===== src/rtl/round_ctrl.sv =====
// Round sequencer for the 2-player factorization match: question request,
// answer arbitration, outcome pulses to the HP manager, match-end detection.
// Optional: define TIE_BREAK_EN to resolve simultaneous correct answers by alternating priority.
module round_ctrl #(
  parameter int unsigned ANS_TIMEOUT = 1000,
  parameter int unsigned HOLD_CYC    = 4,
  parameter int unsigned GAP_CYC     = 8
) (
  input  logic       CLK,
  input  logic       RST,
  input  logic       START,
  input  logic       Q_READY,
  input  logic       P1_VALID,
  input  logic       P1_OK,
  input  logic       P2_VALID,
  input  logic       P2_OK,
  input  logic [1:0] RESULT,
  output logic       HP_CLR,
  output logic       Q_REQ,
  output logic [1:0] OUTCOME,
  output logic [7:0] ROUND_CNT,
  output logic       MATCH_OVER,
  output logic [1:0] WINNER
);

  localparam int unsigned M1   = (ANS_TIMEOUT > HOLD_CYC) ? ANS_TIMEOUT : HOLD_CYC;
  localparam int unsigned MAXC = (M1 > GAP_CYC) ? M1 : GAP_CYC;
  localparam int unsigned CW   = $clog2(MAXC + 1);

  localparam logic [CW-1:0] ANS_LAST  = CW'(ANS_TIMEOUT - 1);
  localparam logic [CW-1:0] HOLD_LAST = CW'(HOLD_CYC - 1);
  localparam logic [CW-1:0] GAP_LAST  = CW'(GAP_CYC - 1);

  localparam logic [1:0] C_NONE = 2'b00;
  localparam logic [1:0] C_P1   = 2'b10;
  localparam logic [1:0] C_P2   = 2'b01;
  localparam logic [1:0] C_DRAW = 2'b11;

  typedef enum logic [2:0] {
    S_IDLE, S_CLR, S_QREQ, S_ANSWER, S_REPORT, S_GAP, S_CHECK, S_DONE
  } state_t;

  state_t          r_state;
  logic [CW-1:0]   r_cnt;
  logic            r_lock1;
  logic            r_lock2;
  logic [1:0]      r_latch;
  logic            r_hp_clr;
  logic            r_q_req;
  logic [1:0]      r_outcome;
  logic [7:0]      r_round_cnt;
  logic            r_match_over;
  logic [1:0]      r_winner;
`ifdef TIE_BREAK_EN
  logic            r_prio;      // 0: P1 wins next tie, 1: P2 wins next tie
`endif

  logic       w_p1_ok;
  logic       w_p1_bad;
  logic       w_p2_ok;
  logic       w_p2_bad;
  logic       w_tie;
  logic       w_lock1_nx;
  logic       w_lock2_nx;
  logic       w_res_hit;
  logic [1:0] w_latch_nx;
  logic [1:0] w_tie_code;
  logic       w_ans_done;
  logic [1:0] w_ans_code;

  assign w_p1_ok    = P1_VALID &  P1_OK & ~r_lock1;
  assign w_p1_bad   = P1_VALID & ~P1_OK & ~r_lock1;
  assign w_p2_ok    = P2_VALID &  P2_OK & ~r_lock2;
  assign w_p2_bad   = P2_VALID & ~P2_OK & ~r_lock2;
  assign w_tie      = w_p1_ok & w_p2_ok;
  assign w_lock1_nx = r_lock1 | w_p1_bad;
  assign w_lock2_nx = r_lock2 | w_p2_bad;

  // First valid RESULT wins; 11 is not a match result. Includes the CHECK cycle itself.
  assign w_res_hit  = (RESULT == C_P1) || (RESULT == C_P2);
  assign w_latch_nx = (r_latch != C_NONE) ? r_latch : (w_res_hit ? RESULT : C_NONE);

`ifdef TIE_BREAK_EN
  assign w_tie_code = r_prio ? C_P2 : C_P1;
`else
  assign w_tie_code = C_DRAW;
`endif

  always_comb begin
    w_ans_done = 1'b0;
    w_ans_code = C_NONE;
    if (w_tie) begin
      w_ans_done = 1'b1;
      w_ans_code = w_tie_code;
    end else if (w_p1_ok) begin
      w_ans_done = 1'b1;
      w_ans_code = C_P1;
    end else if (w_p2_ok) begin
      w_ans_done = 1'b1;
      w_ans_code = C_P2;
    end else if ((w_lock1_nx & w_lock2_nx) || (r_cnt == ANS_LAST)) begin
      w_ans_done = 1'b1;
      w_ans_code = C_DRAW;
    end
  end

  always_ff @(posedge CLK or posedge RST) begin
    if (RST) begin
      r_state      <= S_IDLE;
      r_cnt        <= '0;
      r_lock1      <= 1'b0;
      r_lock2      <= 1'b0;
      r_latch      <= '0;
      r_hp_clr     <= 1'b0;
      r_q_req      <= 1'b0;
      r_outcome    <= '0;
      r_round_cnt  <= '0;
      r_match_over <= 1'b0;
      r_winner     <= '0;
`ifdef TIE_BREAK_EN
      r_prio       <= 1'b0;
`endif
    end else begin
      case (r_state)
        S_IDLE, S_DONE: begin
          if (START) begin
            r_state      <= S_CLR;
            r_hp_clr     <= 1'b1;
            r_round_cnt  <= '0;
            r_winner     <= '0;
            r_latch      <= '0;
            r_match_over <= 1'b0;
`ifdef TIE_BREAK_EN
            r_prio       <= 1'b0;
`endif
          end
        end
        S_CLR: begin
          r_hp_clr <= 1'b0;
          r_q_req  <= 1'b1;
          r_state  <= S_QREQ;
        end
        S_QREQ: begin
          if (Q_READY) begin
            r_q_req <= 1'b0;
            r_cnt   <= '0;
            r_lock1 <= 1'b0;
            r_lock2 <= 1'b0;
            r_state <= S_ANSWER;
          end
        end
        S_ANSWER: begin
          if (w_ans_done) begin
            r_outcome <= w_ans_code;
            if (r_round_cnt != '1)
              r_round_cnt <= r_round_cnt + 8'd1;
            r_cnt     <= '0;
            r_state   <= S_REPORT;
`ifdef TIE_BREAK_EN
            if (w_tie)
              r_prio <= ~r_prio;
`endif
          end else begin
            r_cnt   <= r_cnt + 1'b1;
            r_lock1 <= w_lock1_nx;
            r_lock2 <= w_lock2_nx;
          end
        end
        S_REPORT: begin
          r_latch <= w_latch_nx;
          if (r_cnt == HOLD_LAST) begin
            r_outcome <= C_NONE;
            r_cnt     <= '0;
            r_state   <= S_GAP;
          end else begin
            r_cnt <= r_cnt + 1'b1;
          end
        end
        S_GAP: begin
          r_latch <= w_latch_nx;
          if (r_cnt == GAP_LAST)
            r_state <= S_CHECK;
          else
            r_cnt <= r_cnt + 1'b1;
        end
        S_CHECK: begin
          r_latch <= w_latch_nx;
          if (w_latch_nx != C_NONE) begin
            r_winner     <= w_latch_nx;
            r_match_over <= 1'b1;
            r_state      <= S_DONE;
          end else begin
            r_q_req <= 1'b1;
            r_state <= S_QREQ;
          end
        end
        default: r_state <= S_IDLE;
      endcase
    end
  end

  assign HP_CLR     = r_hp_clr;
  assign Q_REQ      = r_q_req;
  assign OUTCOME    = r_outcome;
  assign ROUND_CNT  = r_round_cnt;
  assign MATCH_OVER = r_match_over;
  assign WINNER     = r_winner;

endmodule


===== config.mk =====
export PLATFORM = asap7
export DESIGN_NAME = round_ctrl
export DESIGN_NICKNAME = d
export VERILOG_FILES = /design/src/rtl/round_ctrl.sv
export SDC_FILE = /design/constraint.sdc
export NUM_CORES = 1
export LEC_CHECK = 0
export BUFFER_PORTS_ARGS = -buffer_cell BUFx2_ASAP7_75t_R
export CORE_MARGIN = 1.2
export CORE_UTILIZATION = 59
export CORNER = WC
export DETAILED_ROUTE_END_ITERATION = 12
export PLACE_DENSITY_LB_ADDON = 0.15
export SLEW_MARGIN = 20
export SYNTH_ARGS = -nofsm -noshare
export SYNTH_HDL_FRONTEND = slang
export SYNTH_SLANG_ARGS = --single-unit

===== constraint.sdc =====
# times in ps, capacitances in fF
create_clock -name CLK -period 625 [get_ports CLK]
set_input_delay 125 -clock CLK [delete_from_list [all_inputs] [get_ports CLK]]
set_output_delay 125 -clock CLK [all_outputs]
set_load 5 [all_outputs]

==> results of run 1 <==
-- cell usage after synthesis, drive strengths merged --
| library cell | count | area share |
|---|---|---|
| AND2 | 7 | 0.021 |
| AND3 | 9 | 0.025 |
| AND4 | 2 | 0.0064 |
| AND5 | 1 | 0.0037 |
| AO21 | 24 | 0.066 |
| AO211 | 2 | 0.015 |
| AO22 | 1 | 0.0041 |
| AO221 | 2 | 0.0091 |
| AO32 | 8 | 0.029 |
| AOI21 | 10 | 0.037 |
| AOI22 | 1 | 0.0046 |
| BUF | 19 | 0.046 |
| DFFASRHQN | 32 | 0.38 |
| INV | 37 | 0.052 |
| NAND2 | 13 | 0.036 |
| NAND3 | 1 | 0.0050 |
| NOR2 | 19 | 0.052 |
| NOR3 | 2 | 0.010 |
| OA21 | 10 | 0.032 |
| OA211 | 6 | 0.022 |
| OA22 | 1 | 0.0046 |
| OA31 | 1 | 0.0069 |
| OAI21 | 6 | 0.022 |
| OAI22 | 5 | 0.023 |
| OR2 | 7 | 0.020 |
| OR3 | 9 | 0.025 |
| OR4 | 9 | 0.029 |
| OR5 | 1 | 0.0041 |
| TIEHI | 1 | 0.0014 |
| XNOR2 | 1 | 0.0050 |
| XOR2 | 1 | 0.0050 |
-- worst min path at each step --
stage                  to  slack (ps)  cells after the start
2_1_floorplan   WINNER[0]          80                      1
3_3_place_gp    WINNER[1]          83                      1
3_5_place_dp   OUTCOME[1]          83                      1
4_1_cts           r_lock2          79                      2
5_1_grt           r_lock1          76                      2
6_report          r_lock2          80                      2
-- power groups by stage --
stage          registers [mW]  logic [mW]  clock network, mW
4_1_cts                0.0353     0.00607             0.0305
2_1_floorplan          0.0365     0.00468                  0
5_1_grt                0.0353     0.00656             0.0318
6_report               0.0353     0.00609             0.0302
3_5_place_dp           0.0365     0.00607                  0
3_3_place_gp           0.0365     0.00598                  0
-- placed cells by master, fill, tap and decap left out, types with 8 or more instances in the layout --
master	synthesis	final
OR3x1	9	9
OA21x2	10	10
OR4x1	8	8
TIEHIx1	1	32
DFFASRHQNx1	32	32
NAND2x1	13	13
AO32x1	8	8
AO21x1	24	24
AOI21x1	10	10
BUFx2	17	35
NOR2x1	19	19
AND3x1	9	9
INVx1	35	34
-- worst max-delay path: cells and delay by family (launching register included) --
kind / cells / cell delay (ps)
AOI/OAI and AO/OA: 3 / 149
DFF: 1 / 125
and+or+nand+nor: 3 / 223
-- per-layer routing --
metal	global-route usage	wire (µm)	vias up
M6	0	0	0
M3	0.149	273	112
M5	0.0204	14	0
M2	0.160	213	1278
M7	0	0	-
M4	0.0214	46	18
M1	-	-	914
-- state kept, by name, indices dropped and copies added, names as in the netlist --
register,count
HP_CLR,1
MATCH_OVER,1
OUTCOME,2
Q_REQ,1
ROUND_CNT,8
WINNER,2
r_cnt,10
r_latch,2
r_lock1,1
r_lock2,1
r_state,3
-- cell families (layout without fill, tap and decap cells) --
family	count (synthesis)	count (layout)	share of synthesized area
buffers and inverters	56	74	0.0978
XOR/XNOR	2	2	0.0101
other	1	32	0.00137
AO/OA/AOI/OAI	77	77	0.274
flip-flops	32	32	0.380
AND/OR/NAND/NOR	80	80	0.237
-- layout make-up --
class / count / area (µm²)
Clock buffer: 7 / 0.714
Fill cell: 289 / 14.9
Inverter: 37 / 1.66
Multi-Input combinational cell: 159 / 16.6
Sequential cell: 32 / 12.1
Tap cell: 52 / 1.52
Tie cell: 32 / 1.40
Timing Repair Buffer: 30 / 2.19
-- metrics by stage --
step | hold slack [ps] | util
finish | 79.6 | 0.708
global route | 76.1 | 0.708
CTS | 79.5 | 0.708
detailed placement | 83.4 | 0.694
global placement | 82.7 | 0.694
floorplan | 79.7 | -
==> flow_metrics.py, run 1 <==
metrics = {
    "outcome": {
        "outcome": "complete, no violations",
    },
    "detailed_routing": {
        "drtAntennaViolNets": 0,
        "drt-pass1-iter-count": 3,
        "wl_per_cell_um": 1.57,
        "via_count": 2322,
        "drt-initial-drc-count": 43,
        "post-route-drc-count": 0,
        "drt-total-wl_um": 548,
        "vias_per_cell": 6.65,
    },
    "floorplan": {
        "rows": 26,
        "die_x_um": 9.75,
        "ioPinCount": 25,
        "die_h_um": 9.75,
        "core_um2": 51.2,
        "start_util": 0.624,
        "die-area_um2": 95.1,
    },
    "clock_network": {
        "clk_path_buf_depth": 2,
        "insertion_delay_ps": 75,
        "cts_tree": "done",
        "h-tree-depth": 2,
        "cts.clk_slew.worst_paths_ps": 45,
        "cts.sinks": 32,
        "ctsHoldBuffers": 0,
        "root_buffer": "BUFx2",
        "cts_inserted_buffers": 5,
        "postCtsSetupBuffers": 0,
        "cts_repair_resize_count": 0,
    },
    "final_layout": {
        "drive_above_1_share": 0.263,
        "fin_nets": 307,
        "area_delta_synth_final_pct": 13.5,
        "final_cell_count_no_fill": 349,
        "final_area_um2": 36.2,
        "diodes": 0,
    },
    "sta": {
        "setup_viol": 0,
        "period_minus_slack_ps": 529,
        "fin_worst_skew_ps": 6.92,
        "rsz0062_at_grt": "no",
        "timing.final.max_slew_violations": 0,
        "max_freq_mhz": 1890,
        "tns_ps": 0,
        "worstMarginPinSlew_ps": 215,
        "fin_ws_ps": 96.0,
        "hold_violations": 0,
        "slew_headroom": 0.328,
        "timing.final.crit_share": 0.846,
    },
    "power_and_ir_drop": {
        "vdd_drop_max_mv": 0.770,
        "p_int_mw": 0.0517,
        "power_density_nw_per_um2": 1980,
        "sw_frac_of_total": 0.272,
        "p_leak_nw": 413,
        "power_frac_clock": 0.421,
        "finalPower_mw": 0.0716,
        "p_switching_mw": 0.0194,
        "p_comb_frac": 0.085,
        "pwr-share-seq": 0.493,
    },
    "grt": {
        "grt_max_degree": 33,
        "grt_pass1_vias": 2133,
        "grt_overflow_total": 0,
        "track_usage": 0.0727,
        "grt_pass1_wl_um": 934,
    },
    "setup_path": {
        "cp-endpoint": "ROUND_CNT[5]",
        "cp-start-kind": "flip-flop",
        "crit_path_start": "ROUND_CNT[0]",
        "crit_path_max_fanout": 10,
        "path_class": "flip-flop to flip-flop",
        "critPathMaxStageDelay_ps": 125,
        "timing.rr.end": "ROUND_CNT[5]",
        "crit_required_ps": 670,
        "crit_slowest_cell": "DFFASRHQNx1",
        "reg2reg_slack_ps": 96,
        "cp.arrival_ps": 574,
        "reg2reg_from": "ROUND_CNT[0]",
        "crit_chain": "OR4x2 -> OR3x1 -> OR4x1 -> OA211x2 -> OA21x2 -> OAI22x1",
        "r2r_cells": 6,
        "endpoint_kind": "flip-flop",
    },
    "worst_hold_path": {
        "hold_start": "P2_VALID",
        "hold_path.class": "input port to flip-flop",
    },
    "job": {
        "max_cap_viol_count": 0,
    },
    "placed_design": {
        "gp_congestion": 0.540,
        "portBuffers": 24,
        "dp_slack_ps": 93.5,
        "dp_hpwl_um": 418,
        "dp_cells": 342,
        "place_area_um2": 35.5,
    },
    "yosys": {
        "syn_avg_cell_area_um2": 0.129,
        "synth_area_um2": 31.9,
        "synth_seq_cells": 32,
        "synth_seq_area_share": 0.380,
        "syn_inst": 248,
        "synth_cell_type_count": 37,
        "yosysWarnings": 1,
    },
}
Note: power is estimated with default switching activity, not from simulation.
==> inputs of run 2 (changes only) <==
- clock period: 625 -> 530 ps (I/O delays scaled with it)
==> flow_metrics.py, run 2 (same netlist as run 1, synthesis figures left out) <==
metrics = {
    "grt": {
        "grt_overflow_total": 0,
        "grt_pass1_wl_um": 983,
        "grt_pass1_vias": 2274,
        "grt_max_degree": 33,
        "track_usage": 0.0763,
    },
    "final_layout": {
        "largest_reg_flops": 10,
        "final_area_um2": 36.9,
        "area_delta_synth_final_pct": 15.6,
        "fin_nets": 317,
        "diodes": 0,
        "final_cell_count_no_fill": 359,
        "regMostFlops": "r_cnt",
        "final_cell_mix": "45 x BUFx2, 34 x INVx1, 32 x DFFASRHQNx1, 32 x TIEHIx1, 24 x AO21x1",
        "drive_above_1_share": 0.287,
        "final_common_cell": "BUFx2",
    },
    "placed_design": {
        "place_area_um2": 36.3,
        "portBuffers": 24,
        "dp_hpwl_um": 426,
        "gp_congestion": 0.546,
        "dp_cells": 352,
    },
    "clock_network": {
        "insertion_delay_ps": 76,
        "clk_path_buf_depth": 2,
        "cts.clk_slew.worst_paths_ps": 44,
        "cts.sinks": 32,
        "h-tree-depth": 2,
        "root_buffer": "BUFx2",
        "cts_inserted_buffers": 5,
        "postCtsSetupBuffers": 0,
        "ctsHoldBuffers": 0,
        "cts_repair_resize_count": 0,
        "cts_tree": "done",
    },
    "setup_path": {
        "critPathMaxStageDelay_ps": 113,
        "path_buf_inv": 0,
        "crit_required_ps": 576,
        "crit_family": "simple AND/OR/NAND/NOR gates",
        "cp.arrival_ps": 560,
        "endpoint_kind": "flip-flop",
        "reg2reg_slack_ps": 16,
        "crit_slowest_cell": "DFFASRHQNx1",
        "crit_cells": 6,
        "timing.rr.end": "ROUND_CNT[5]",
        "path_class": "flip-flop to flip-flop",
        "crit_chain": "OR4x2 -> OR3x1 -> OR4x1 -> OA211x2 -> OA21x2 -> OAI22x1",
        "reg2reg_from": "ROUND_CNT[3]",
        "cp-start-kind": "flip-flop",
        "crit_path_max_fanout": 10,
        "r2r_cells": 6,
    },
    "floorplan": {
        "die_x_um": 9.75,
        "die-area_um2": 95.1,
        "core_um2": 51.2,
        "start_util": 0.624,
        "ioPinCount": 25,
        "rows": 26,
        "die_h_um": 9.75,
    },
    "sta": {
        "max_freq_mhz": 1950,
        "timing.final.crit_share": 0.969,
        "hold_violations": 0,
        "slew_headroom": 0.326,
        "tns_ps": 0,
        "worstMarginPinSlew_ps": 216,
        "timing.final.max_slew_violations": 0,
        "fin_worst_skew_ps": 8.34,
        "setup_viol": 0,
        "period_minus_slack_ps": 514,
        "rsz0062_at_grt": "no",
    },
    "detailed_routing": {
        "via_count": 2415,
        "vias_per_cell": 6.73,
        "drtAntennaViolNets": 0,
        "wl_per_cell_um": 1.57,
        "drt-pass1-iter-count": 3,
        "drt-total-wl_um": 562,
        "drt-initial-drc-count": 55,
        "post-route-drc-count": 0,
    },
    "worst_hold_path": {
        "holdPathStages": 2,
        "min_to": "r_lock1",
        "hold_path.class": "input port to flip-flop",
        "hold_start": "P1_VALID",
    },
    "outcome": {
        "outcome": "complete, no violations",
    },
    "job": {
        "max_cap_viol_count": 0,
    },
    "power_and_ir_drop": {
        "power_density_nw_per_um2": 2230,
        "p_leak_nw": 431,
        "vdd_drop_max_mv": 0.808,
    },
}
==> run 2: cell type report <==
type | instances | area [µm²]
timing repair buffer | 40 | 2.93
tie | 32 | 1.40
sequential | 32 | 12.1
tap | 52 | 1.52
clock buffer | 7 | 0.642
inverter | 37 | 1.66
multi-input combinational | 159 | 16.6
fill | 315 | 14.3
==> run 2: power breakdown <==
group / internal [mW] / switching (mW)
Clock: 0.0151 / 0.0183
Sequential: 0.0413 / 0.000206
Combinational: 0.00224 / 0.00463
==> run 2: worst max-delay path by stage <==
stage | start | end | slack, ps
4_1_cts | ROUND_CNT[3] | ROUND_CNT[5] | 17
6_report | ROUND_CNT[3] | ROUND_CNT[5] | 16
5_1_grt | ROUND_CNT[3] | ROUND_CNT[5] | 8
3_5_place_dp | ROUND_CNT[3] | ROUND_CNT[5] | 22
3_3_place_gp | ROUND_CNT[3] | ROUND_CNT[5] | 28
2_1_floorplan | ROUND_CNT[0] | ROUND_CNT[1] | 7
==> run 2: per-stage QoR <==
| step | setup slack (ps) | hold WS, ps | total power [mW] | util |
|---|---|---|---|---|
| 6_report | 16.5 | 61.9 | 0.0822 | 0.721 |
| 5_1_grt | 7.95 | 56.9 | 0.0845 | 0.721 |
| 4_1_cts | 16.6 | 59.1 | 0.0827 | 0.721 |
| 3_5_place_dp | 22.4 | 85.3 | 0.0501 | 0.709 |
| 3_3_place_gp | 27.7 | 82.7 | 0.0500 | 0.709 |
| 2_1_floorplan | 6.68 | 79.7 | 0.0485 | - |
==> run 2: layer usage <==
layer | routed length [µm] | track usage | share of wire
M4 | 43 | 0.0214 | 0.077
M3 | 292 | 0.159 | 0.52
M5 | 15 | 0.0231 | 0.027
M6 | 0 | 0 | 0
M2 | 211 | 0.166 | 0.38
M7 | 0 | 0 | 0
